## config.mk

```make
export PLATFORM = asap7
export DESIGN_NAME = rf_ctrl
export DESIGN_NICKNAME = d
export VERILOG_FILES = /design/src/rtl/rf_ctrl.sv
export SDC_FILE = /design/constraint.sdc
export NUM_CORES = 1
export LEC_CHECK = 0
export BUFFER_PORTS_ARGS = -buffer_cell BUFx4_ASAP7_75t_R
export CELL_PAD_IN_SITES_DETAIL_PLACEMENT = 2
export CELL_PAD_IN_SITES_GLOBAL_PLACEMENT = 2
export CORE_MARGIN = 1
export CORE_UTILIZATION = 29
export CORNER = TC
export CTS_BUF_LIST = BUFx4_ASAP7_75t_R BUFx8_ASAP7_75t_R BUFx16f_ASAP7_75t_R
export DETAILED_ROUTE_END_ITERATION = 6
export PLACE_DENSITY_LB_ADDON = 0.1
export SLEW_MARGIN = 20
export SYNTH_ARGS = -nofsm -noshare
export SYNTH_HDL_FRONTEND = slang
export SYNTH_SLANG_ARGS = --single-unit
```

## constraint.sdc

```tcl
# times in ps, capacitances in fF
create_clock -name clk -period 260 [get_ports clk]
set_input_delay 52 -clock clk [delete_from_list [all_inputs] [get_ports clk]]
set_output_delay 52 -clock clk [all_outputs]
set_load 3 [all_outputs]
```

## src/rtl/rf_ctrl.sv

```systemverilog
// rf_ctrl -- register-file controller.
//
// After reset the controller sweeps zeros into every register of an external
// register file (INIT), then enters RUN, where it serves operand reads and
// writebacks with forwarding so that every read sees program-ordered data.
//
// Ports
//   clk, syn_rst                  clock, synchronous active-high reset
//   init_done                     zero sweep finished, controller in RUN
//   rd_req_valid/rd_req_ready     operand read request handshake
//   rd_src1, rd_src2              source register addresses
//   rsp_valid/rsp_ready           operand response handshake
//   rsp_op1, rsp_op2              operand values (one cycle after accept)
//   wb_valid/wb_ready             writeback handshake (never stalled in RUN)
//   wb_addr, wb_data              writeback destination and value
//   we, rd, data_in               register-file write port (registered)
//   rs1, rs2 / Qs1, Qs2           register-file read port (Qs combinational)
module rf_ctrl #(
  parameter int RF_ADDRESS_WIDTH = 5,
  parameter int DATA_WIDTH       = 16
) (
  input  logic                        clk,
  input  logic                        syn_rst,
  output logic                        init_done,
  input  logic                        rd_req_valid,
  output logic                        rd_req_ready,
  input  logic [RF_ADDRESS_WIDTH-1:0] rd_src1,
  input  logic [RF_ADDRESS_WIDTH-1:0] rd_src2,
  output logic                        rsp_valid,
  input  logic                        rsp_ready,
  output logic [DATA_WIDTH-1:0]       rsp_op1,
  output logic [DATA_WIDTH-1:0]       rsp_op2,
  input  logic                        wb_valid,
  output logic                        wb_ready,
  input  logic [RF_ADDRESS_WIDTH-1:0] wb_addr,
  input  logic [DATA_WIDTH-1:0]       wb_data,
  output logic                        we,
  output logic [RF_ADDRESS_WIDTH-1:0] rd,
  output logic [DATA_WIDTH-1:0]       data_in,
  output logic [RF_ADDRESS_WIDTH-1:0] rs1,
  output logic [RF_ADDRESS_WIDTH-1:0] rs2,
  input  logic [DATA_WIDTH-1:0]       Qs1,
  input  logic [DATA_WIDTH-1:0]       Qs2
);

  localparam logic [RF_ADDRESS_WIDTH-1:0] ADDR_ZERO = {RF_ADDRESS_WIDTH{1'b0}};
  localparam logic [RF_ADDRESS_WIDTH-1:0] ADDR_MAX  = {RF_ADDRESS_WIDTH{1'b1}};
  localparam logic [RF_ADDRESS_WIDTH-1:0] ADDR_ONE  =
    {{(RF_ADDRESS_WIDTH-1){1'b0}}, 1'b1};
  localparam logic [DATA_WIDTH-1:0]       DATA_ZERO = {DATA_WIDTH{1'b0}};

  typedef enum logic {
    ST_INIT = 1'b0,
    ST_RUN  = 1'b1
  } state_e;

  state_e                        state_q, state_d;
  logic [RF_ADDRESS_WIDTH-1:0]   cnt_q, cnt_d;
  logic                          we_q, we_d;
  logic [RF_ADDRESS_WIDTH-1:0]   rd_q, rd_d;
  logic [DATA_WIDTH-1:0]         data_in_q, data_in_d;
  logic                          rsp_valid_q, rsp_valid_d;
  logic [DATA_WIDTH-1:0]         rsp_op1_q, rsp_op1_d;
  logic [DATA_WIDTH-1:0]         rsp_op2_q, rsp_op2_d;

  logic                          run_s;
  logic                          rd_acc_s;
  logic                          wb_acc_s;

  // Operand selection in program order: r0 is hard zero, then the writeback
  // accepted this very cycle (older than the read), then the write still
  // sitting on the rf port (not yet visible on Qs), then the rf contents.
  function automatic logic [DATA_WIDTH-1:0] fwd_operand(
    input logic [RF_ADDRESS_WIDTH-1:0] src,
    input logic [DATA_WIDTH-1:0]       qs,
    input logic                        wb_hit_en,
    input logic [RF_ADDRESS_WIDTH-1:0] wb_a,
    input logic [DATA_WIDTH-1:0]       wb_d,
    input logic                        pend_we,
    input logic [RF_ADDRESS_WIDTH-1:0] pend_a,
    input logic [DATA_WIDTH-1:0]       pend_d
  );
    logic [DATA_WIDTH-1:0] val;
    if (src == ADDR_ZERO) begin
      val = DATA_ZERO;
    end else if (wb_hit_en && (wb_a == src)) begin
      val = wb_d;
    end else if (pend_we && (pend_a == src)) begin
      val = pend_d;
    end else begin
      val = qs;
    end
    return val;
  endfunction

  assign run_s        = (state_q == ST_RUN);
  assign init_done    = run_s;
  assign wb_ready     = run_s;
  assign rd_req_ready = run_s && (!rsp_valid_q || rsp_ready);
  assign rd_acc_s     = rd_req_valid && rd_req_ready;
  assign wb_acc_s     = wb_valid && wb_ready;
  assign rs1          = run_s ? rd_src1 : ADDR_ZERO;
  assign rs2          = run_s ? rd_src2 : ADDR_ZERO;
  assign we           = we_q;
  assign rd           = rd_q;
  assign data_in      = data_in_q;
  assign rsp_valid    = rsp_valid_q;
  assign rsp_op1      = rsp_op1_q;
  assign rsp_op2      = rsp_op2_q;

  // Next-state logic: zero sweep in INIT, writeback/read servicing in RUN.
  always_comb begin
    state_d     = state_q;
    cnt_d       = cnt_q;
    we_d        = 1'b0;
    rd_d        = rd_q;
    data_in_d   = data_in_q;
    rsp_valid_d = rsp_valid_q;
    rsp_op1_d   = rsp_op1_q;
    rsp_op2_d   = rsp_op2_q;
    case (state_q)
      ST_INIT: begin
        // The last sweep write is on the port this cycle; leave INIT once it
        // commits rather than when the counter wraps, so no gap or extra write.
        if (we_q && (rd_q == ADDR_MAX)) begin
          state_d = ST_RUN;
          we_d    = 1'b0;
        end else begin
          we_d      = 1'b1;
          rd_d      = cnt_q;
          data_in_d = DATA_ZERO;
          cnt_d     = cnt_q + ADDR_ONE;
        end
      end
      ST_RUN: begin
        // Writes to r0 are accepted but never reach the rf.
        if (wb_acc_s && (wb_addr != ADDR_ZERO)) begin
          we_d      = 1'b1;
          rd_d      = wb_addr;
          data_in_d = wb_data;
        end else begin
          we_d = 1'b0;
        end
        if (rd_acc_s) begin
          rsp_valid_d = 1'b1;
          rsp_op1_d   = fwd_operand(rd_src1, Qs1, wb_acc_s, wb_addr, wb_data,
                                    we_q, rd_q, data_in_q);
          rsp_op2_d   = fwd_operand(rd_src2, Qs2, wb_acc_s, wb_addr, wb_data,
                                    we_q, rd_q, data_in_q);
        end else if (rsp_ready) begin
          rsp_valid_d = 1'b0;
        end else begin
          rsp_valid_d = rsp_valid_q;
        end
      end
      default: begin
        state_d = ST_INIT;
        cnt_d   = ADDR_ZERO;
      end
    endcase
  end

  // State registers with synchronous reset.
  always_ff @(posedge clk) begin
    if (syn_rst) begin
      state_q     <= ST_INIT;
      cnt_q       <= ADDR_ZERO;
      we_q        <= 1'b0;
      rd_q        <= ADDR_ZERO;
      data_in_q   <= DATA_ZERO;
      rsp_valid_q <= 1'b0;
      rsp_op1_q   <= DATA_ZERO;
      rsp_op2_q   <= DATA_ZERO;
    end else begin
      state_q     <= state_d;
      cnt_q       <= cnt_d;
      we_q        <= we_d;
      rd_q        <= rd_d;
      data_in_q   <= data_in_d;
      rsp_valid_q <= rsp_valid_d;
      rsp_op1_q   <= rsp_op1_d;
      rsp_op2_q   <= rsp_op2_d;
    end
  end

endmodule

```

==> results.toml, run 1 <==
[status]
status = "complete, but fails checks"
violations = "setup timing"

[floorplan]
die_x_um = 15.89
rows = 51
initial_core_util_pct = 29.40
fp.coreArea_um2 = 190.4
ioPinCount = 136
die_area_um2 = 252.5
die_h_um = 15.89

[global_routing]
grt_pass1_wl_um = 2778
overflow = 0
grt.total_usage_pct = 9.044
grt_pass1_vias = 5218
grt_max_degree = 20

[routing]
initialDrtViolationCount = 105
wl_um = 1850
route.detailed.wl_per_inst_um = 2.555
num_vias = 5029
ant_nets = 0
avgViaCountPerCell = 6.946
route.detailed.drc = 0
drtPass1Iterations = 5

[worst_setup_path]
worst_path_max_delay_cell = "DFFHQNx1"
cp.arrival_ps = 332
critPathMostFrequentCell = "BUFx6f"
cp-start-kind = "flop"
worstPathRequired_ps = 317
crit_fanout = 7
cp_cell_sequence = "XOR2x2 > NAND2x1 > OR4x2 > BUFx6f > BUFx6f > AOI21x1 > AOI221x1"
max_stage_delay_ps = 72
reg2reg_slack_ps = -15
crit_family = "flip-flops"
critPathKind = "reg2reg"
path_depth = 7
crit_path_end_kind = "flop"
reg2regPathDepth = 7
crit_buf_inv = 2

[placed_design]
io_buffers = 135
gp_congestion = 0.5467
hpwl_um = 1413
dp_cells = 692
pre_cts_ws_ps = -25.65

[yosys]
avgSynthCellArea_um2 = 0.1275
synth_top_flop_cell = "DFFHQNx1"
syn_inst = 439
async_reset_ff_share_pct = 0
ys_ff_latch = 61
yosys_warnings = 1
synthesis.nets = 507
ys_types = 32
ys_seq_area_share_pct = 31.79
netlist_area_um2 = 55.96

[sta]
min_period_ps = 274.6
rsz0062_at_grt = "yes"
max_slew_margin_pct = 78.15
drv_slew = 0
clock_skew_ps = 3.434
period_share_pct = 105.6
setup_viol = 53
tightestPinTransition_ps = 69.92
max_freq_ghz = 3.642
setup-tns-final_ps = -382.4
fin_ws_ps = -14.58
hold_viol = 0

[final_layout]
final_cell_count_no_fill = 724
layout-drive-gt1-share_pct = 57.23
multi_input_area_um2 = 33.96
diodes = 0
seq_area_um2 = 17.80
nets = 685
finalCoreUtilization_pct = 42.61
n_fill_cell = 1181
area_growth_syn_to_layout_pct = 44.95

[pwr]
p_sw_w = 0.0001591
combPwrFrac_pct = 15.1
swShare_pct = 26.15
p_int_w = 0.0004492
clkPwrFrac_pct = 38.7
power_frac_seq_pct = 46.2
p_per_area_nw_per_um2 = 7501
power.total_w = 0.0006084
power.leakage_nw = 94.78
worst_ir_drop_vdd_v = 0.002895

[clock_network]
cts_tree = "built"
cts_root_buffer = "BUFx4"
path_clk_slew_ps = 23
clk_latency_ps = 62
ctsLongestPathBuffers = 2
cts_hold_buf = 0
clock_sinks = 61
cts_buffers = 9
htree_levels = 3

[flow_run]
max_cap_viol_count = 0

[hold_path]
min_path_type = "in2reg"
hold_depth = 3
timing repair:
item / CTS / global route
gates resized for setup: 48 / 31
gates cloned: 5 / 1
setup buffers: 5 / 5
pin swaps: 19 / 12
endpoints found under the setup margin: 45 / 67
worst reg2reg max path, stage delays in order, from the launching register on:
cell and delay, ps:
DFFHQNx1 72, XOR2x2 44, NAND2x1 9, OR4x2 59, BUFx6f 31, BUFx6f 25, AOI21x1 13, AOI221x1 17
metal layers:
metal / share of wire (%) / global-route usage, % / routed length, um
M7: 0 / 0 / 0
M6: 0 / 0 / 0
M5: 6.3 / 3.685 / 116
M4: 5.7 / 2.202 / 105
M3: 49 / 19.19 / 901
M2: 39 / 18.79 / 726
state kept, by name, summed over array words and instances (netlist names):
signal	count
cnt_q	5
data_in	16
init_done	1
rd	5
rsp_op1	16
rsp_op2	16
rsp_valid	1
we	1
cells in the final DEF, fill, tap and decap left out, types with 6 or more instances in the layout:
master / count
AND2x2: 21
BUFx4f: 7
AOI21x1: 18
BUFx6f: 30
NAND2x1: 15
OR2x2: 35
NOR2x1: 6
AO221x1: 20
OA21x2: 19
OA211x2: 9
BUFx3: 40
AOI221x1: 20
INVx1: 65
XOR2x2: 9
AND2x4: 20
DFFHQNx1: 60
OAI21x1: 17
AO22x2: 10
AND3x1: 6
BUFx4: 132
AO32x1: 16
per-stage QoR:
| step | hold slack (ps) | cell area (um^2) |
|---|---|---|
| 5_1_grt | 12.21 | 81.11 |
| 2_1_floorplan | 57.12 | 56.61 |
| 3_5_place_dp | 65.08 | 75.25 |
| 3_3_place_gp | 63.61 | 75.25 |
| 4_1_cts | 14.91 | 79.55 |
| 6_report | 17.05 | 81.11 |
power groups by stage:
| stage | Sequential [W] | Clock [W] | Combinational (W) |
|---|---|---|---|
| after floorplan | 0.000292 | 0 | 0.0000394 |
| after global placement | 0.000293 | 0 | 0.0000884 |
| after detailed placement | 0.000293 | 0 | 0.0000893 |
| after CTS | 0.000281 | 0.000239 | 0.0000919 |
| after global routing | 0.000281 | 0.000248 | 0.0000962 |
| final | 0.000281 | 0.000235 | 0.0000922 |
synthesized netlist by cell type, drive strengths merged (4+ instances only):
cell type	number	area, um^2
AO22	12	1.575
AOI221	20	4.082
DFFHQN	61	17.79
OR2	36	3.149
AOI22	4	0.5832
OA211	9	1.050
OR4	6	0.6269
OAI21	17	1.983
AO221	20	2.916
NAND2	16	1.458
OA21	19	1.939
AO32	16	1.866
BUF	35	2.960
XOR2	9	1.443
AND3	7	0.6124
INV	67	2.931
NOR2	7	0.6124
AND2	41	3.587
AOI211	5	0.8748
AOI21	18	2.100
path summary, 6_finish.rpt:
path / startpoint / endpoint
worst max-delay path: rd[1] / rsp_op1[13]
worst min-delay path: wb_data[1] / data_in[1]
worst max register to register: rd[1] / rsp_op1[13]
worst min register to register: rsp_op2[7] / rsp_op2[7]
kinds of logic after synthesis:
family / share of synthesized area (%)
AND/OR/NAND/NOR: 19.28
flip-flops: 31.79
buffers and inverters: 10.53
AO/OA/AOI/OAI: 35.83
XOR/XNOR: 2.579
final cells by class:
class	count	share of cell area [%]
inverter	67	3.649
timing repair buffer	201	26.51
sequential	61	21.95
tap	102	3.667
multi-input combinational	277	41.87
clock buffer	12	1.959
clock inverter	4	0.3955
Power figures use the tool's default switching activity.
==> run 2: changes to the inputs <==
BUFFER_PORTS_ARGS = -buffer_cell BUFx2_ASAP7_75t_R   (was -buffer_cell BUFx4_ASAP7_75t_R)
CORE_MARGIN = 1.5   (was 1)
==> run 2 against run 1 <==
Net effect:
- the run still ends with setup timing unresolved
- sequential cell count stayed put
- worst setup slack worse by 2.2 ps
- critical path type unchanged
- die area is 13% higher
- routed wire length is 6.4% higher
- clock power is 11% lower
- non-clock buffer count is 7 lower
- worst hold slack worse by 5.2 ps
- first-iteration DRC count is 21% lower
- power is 5.8% lower
- clock skew is 1.7 ps higher
==> results.toml, run 2 (synthesized netlist as in run 1, its figures left out) <==
[status]
status = "complete, but fails checks"
violations = "setup timing"

[sta]
tightestPinTransition_ps = 66.11
max_freq_ghz = 3.613
max_slew_margin_pct = 79.34
period_share_pct = 106.5
setup_viol = 64
rsz0062_at_grt = "yes"
clock_skew_ps = 5.116
hold_viol = 0
fin_ws_ps = -16.81
min_period_ps = 276.8
drv_slew = 0

[global_routing]
grt_pass1_wl_um = 2909
grt.total_usage_pct = 8.370
grt_max_degree = 22
overflow = 0
grt_pass1_vias = 4977

[clock_network]
cts_buffers = 9
clock_sinks = 61
ctsLongestPathBuffers = 2
cts_hold_buf = 0
cts_root_buffer = "BUFx4"
path_clk_slew_ps = 22
clk_latency_ps = 64
cts_tree = "built"
htree_levels = 3

[final_layout]
layout-drive-gt1-share_pct = 55.05
nets = 678
n_fill_cell = 1213
final_common_cell = "BUFx2"
stdcell_area_um2 = 76.14
final_cell_count_no_fill = 716
final_cell_mix = "BUFx2, INVx1, DFFHQNx1"
diodes = 0
area_growth_syn_to_layout_pct = 36.06

[routing]
wl_um = 1968
initialDrtViolationCount = 83
route.detailed.drc = 0
drtPass1Iterations = 4
ant_nets = 0
route.detailed.wl_per_inst_um = 2.749
avgViaCountPerCell = 6.855
num_vias = 4908

[worst_setup_path]
crit_path_end_kind = "flop"
cp.arrival_ps = 333
worstPathRequired_ps = 317
reg2regPathDepth = 7
timing.rr.start = "rd[1]"
cp-start-kind = "flop"
reg2reg_slack_ps = -17
critPathKind = "reg2reg"
startpoint = "rd[1]"
worst_r2r_endpoint = "rsp_op1[5]"
crit_fanout = 21

[hold_path]
whs_endpoint = "rsp_valid"
min_path_type = "in2reg"
hold_path_startpoint = "rd_req_valid"
hold_depth = 3

[floorplan]
ioPinCount = 136
die_x_um = 16.89
initial_core_util_pct = 29.28
fp.coreArea_um2 = 191.1
die_area_um2 = 285.3
die_h_um = 16.89
rows = 51

[pwr]
worst_ir_drop_vdd_v = 0.002072
power.total_w = 0.0005730
p_per_area_nw_per_um2 = 7526
power.leakage_nw = 83.10

[placed_design]
dpl_cell_area_um2 = 70.76
gp_congestion = 0.5372
dp_cells = 687
hpwl_um = 1530
pre_cts_ws_ps = -20.84
io_buffers = 135

[flow_run]
max_cap_viol_count = 0
run 2: cell types whose count changed in the layout (fill, tap and decap cells not counted), sizes merged:
cell   delta
BUF       -7
NAND2     -1
INV       -1
AND4      +1
run 2: final cells by class:
cell class / instances / area (um^2) / area share [%]
Clock buffer: 12 / 1.371 / 1.800
Tap cell: 102 / 2.974 / 3.907
Sequential cell: 61 / 17.80 / 23.38
Timing Repair Buffer: 194 / 17.73 / 23.29
Multi-Input combinational cell: 277 / 33.07 / 43.43
Inverter: 67 / 2.945 / 3.868
Clock inverter: 3 / 0.2479 / 0.3255
run 2: repair_timing:
action | 4_1_cts | 5_1_grt
setup endpoints to repair | 46 | 62
gates cloned | 3 | 1
pin swaps | 2 | 34
setup buffers | 5 | 5
resized for setup | 46 | 12
run 2: report_power, final:
| group | switching (W) | internal, W |
|---|---|---|
| Sequential | 0.00000283 | 0.000278 |
| Combinational | 0.0000417 | 0.0000409 |
| Clock | 0.000110 | 0.0000998 |
| Total | 0.000154 | 0.000419 |
run 2: routing by layer:
metal | wire (um) | share of wire, % | GRT usage [%]
M7 | 0 | 0 | 0
M6 | 0 | 0 | 0
M5 | 89 | 4.5 | 2.613
M4 | 148 | 7.5 | 3.397
M3 | 1019 | 52 | 18.46
M2 | 710 | 36 | 15.97
run 2: through the flow:
stage                     TNS (ps)  hold slack [ps]  utilization [%]
after floorplan             -7.008            57.12                -
after global placement      -304.7            63.84            37.03
after detailed placement    -364.4            64.18            37.03
after CTS                   -400.2            9.904            39.30
after global routing         -1142            9.419            39.84
final                       -619.3            11.81            39.84
run 2: worst max-delay path by stage:
stage	end	slack [ps]	cells past startpoint
after CTS	rd_req_ready	-14	5
after floorplan	rsp_op2[5]	-2	7
after detailed placement	rsp_op2[11]	-21	6
final	rsp_op1[5]	-17	7
after global routing	rsp_op1[5]	-23	8
after global placement	rsp_op2[5]	-16	6
run 2: critical path, cell delays in order (launching register included):
cell	delay (ps)
DFFHQNx2	76
XOR2x2	41
NAND2x1	9
OR4x1	41
BUFx6f	26
BUFx12f	28
AOI21x1	16
AOI221x1	22
==> run 3: changes to the inputs <==
ABC_CLOCK_PERIOD_IN_PS = 260   (was default)
CELL_PAD_IN_SITES_DETAIL_PLACEMENT = 1   (was 2)
SKIP_CTS_REPAIR_TIMING = 1   (was default)
==> run 3 against run 2 <==
Net effect:
- the flow still finishes with violations (setup timing)
- non-clock buffer count increased by 1
- final area fell by 0.54%
- largest cell class unchanged
- global-route usage shrank 0.66 points
- critical path depth unchanged
- register-to-register slack improved by 3 ps
- worst setup slack better by 2.8 ps
- clock power fell by 4%
- power fell by 1.7%
- first-iteration DRC count grew 4.8%
- clock skew decreased by 0.88 ps
- sequential power about the same
- die area is the same
- largest power group unchanged
==> results.toml, run 3 (synthesized netlist as in run 1, its figures left out) <==
[placed_design]
dp_cells = 687
pre_cts_ws_ps = -16.17
dpl_cell_area_um2 = 70.76
hpwl_um = 1472
io_buffers = 135
gp_congestion = 0.5372

[routing]
wl_m3_um = 968
route.detailed.wl_per_inst_um = 2.656
top_layer_used = "M5"
route.detailed.drc = 0
wl_um = 1910
drtPass1Iterations = 4
ant_nets = 0
m2Wirelength_um = 719
initialDrtViolationCount = 87
avgViaCountPerCell = 6.833
m4_length_um = 150
num_vias = 4913

[floorplan]
die_h_um = 16.89
ioPinCount = 136
die_area_um2 = 285.3
initial_core_util_pct = 29.28
fp.coreArea_um2 = 191.1
die_x_um = 16.89
rows = 51

[clock_network]
path_clk_slew_ps = 24
clock_sinks = 61
ctsLongestPathBuffers = 2
cts_tree = "built"
cts_root_buffer = "BUFx4"
cts_buffers = 9
clk_latency_ps = 64
htree_levels = 3

[sta]
max_slew_margin_pct = 78.10
setup-tns-final_ps = -406.0
period_share_pct = 105.4
clock_skew_ps = 4.236
fin_ws_ps = -13.97
tightestPinTransition_ps = 70.07
drv_slew = 0
rsz0062_at_grt = "yes"
setup_viol = 42
min_period_ps = 274.0
max_freq_ghz = 3.650
hold_viol = 0

[worst_setup_path]
crit_buf_inv = 2
critPathKind = "reg2reg"
worstPathRequired_ps = 319
worst_path_max_delay_cell = "DFFHQNx1"
max_stage_delay_ps = 69
worst_r2r_endpoint = "rsp_op2[1]"
reg2reg_slack_ps = -14
crit_family = "compound AO/OA/AOI/OAI gates"
timing.rr.start = "rd[3]"
crit_fanout = 6
reg2regPathDepth = 7
cp.arrival_ps = 333
cp-start-kind = "flop"
cp_cell_sequence = "BUFx3 > AOI21x1 > OA211x2 > BUFx6f > AND2x2 > AO221x1 > AO32x1"
crit_path_end_kind = "flop"

[global_routing]
overflow = 0
grt_max_degree = 22
grt_pass1_wl_um = 2701
grt.total_usage_pct = 7.706
grt_pass1_vias = 4729

[final_layout]
seq_area_um2 = 17.79
stdcell_area_um2 = 75.73
layout-drive-gt1-share_pct = 54.62
final_common_cell = "BUFx2"
final_cell_count_no_fill = 719
nets = 680
diodes = 0
area_growth_syn_to_layout_pct = 35.33
final_cell_mix = "BUFx2, INVx1, DFFHQNx1"
multi_input_area_um2 = 33.04
n_fill_cell = 1210

[flow_run]
max_cap_viol_count = 0

[pwr]
p_per_area_nw_per_um2 = 7435
worst_ir_drop_vdd_v = 0.002187
power.leakage_nw = 81.53

[hold_path]
hold_depth = 3
hold_path_startpoint = "rd_req_valid"
whs_endpoint = "rsp_valid"
min_path_type = "in2reg"

[status]
status = "complete, but fails checks"
violations = "setup timing"
[run 3: cell count changes in the layout (fill, tap and decap cells not counted), sizes merged]
cell / previous run / this run
BUF: 206 / 205
INV: 70 / 73
OR4: 6 / 7
NAND2: 16 / 17
AND4: 4 / 3
[run 3: tightest hold or removal path, delay by kind of cell]
family	cells	cell delay [ps]
AND/OR/NAND/NOR	1	10
AO/OA/AOI/OAI	1	10
buffers and inverters	1	16
[run 3: area by class of cell]
class / count / area share (%)
clock buffers: 10 / 1.444
clock inverters: 6 / 0.5968
inverters: 67 / 3.908
multi-input cells: 278 / 43.63
flip-flops and latches: 61 / 23.49
well taps: 102 / 3.928
repair buffers: 195 / 23.01
[run 3: report_power, final]
group / switching (W) / internal [W] / total, W / leakage, nW
clock: 0.000116 / 0.0000841 / 0.000200 / 1.80
sequential: 0.00000280 / 0.000278 / 0.000281 / 13.4
combinational: 0.0000418 / 0.0000404 / 0.0000822 / 66.3
[run 3: worst max-delay path by stage]
stage                    start          end  slack [ps]  cells past startpoint
floorplan           wb_addr[2]   rsp_op2[5]          -2                      7
global placement    wb_addr[2]   rsp_op2[5]         -16                      6
detailed placement  rd_src2[4]  rsp_op2[11]         -16                      6
CTS                  init_done       rs2[1]         -34                      5
global route         init_done       rs1[1]         -21                      5
finish                   rd[3]   rsp_op2[1]         -14                      7
[run 3: metrics by stage]
| stage | power [W] | hold slack (ps) | util (%) |
|---|---|---|---|
| 4_1_cts | 0.0005645 | 5.966 | 37.83 |
| 3_5_place_dp | 0.0003729 | 64.84 | 37.03 |
| 5_1_grt | 0.0005799 | 4.330 | 39.63 |
| 6_report | 0.0005631 | 8.729 | 39.63 |
| 3_3_place_gp | 0.0003725 | 63.84 | 37.03 |
| 2_1_floorplan | 0.0003312 | 57.12 | - |
[run 3: layer usage]
layer	GRT usage, %	up-vias
M1	-	1897
M2	15.28	2670
M3	16.53	269
M4	3.562	77
M5	1.931	0
M6	0	0
M7	0	-
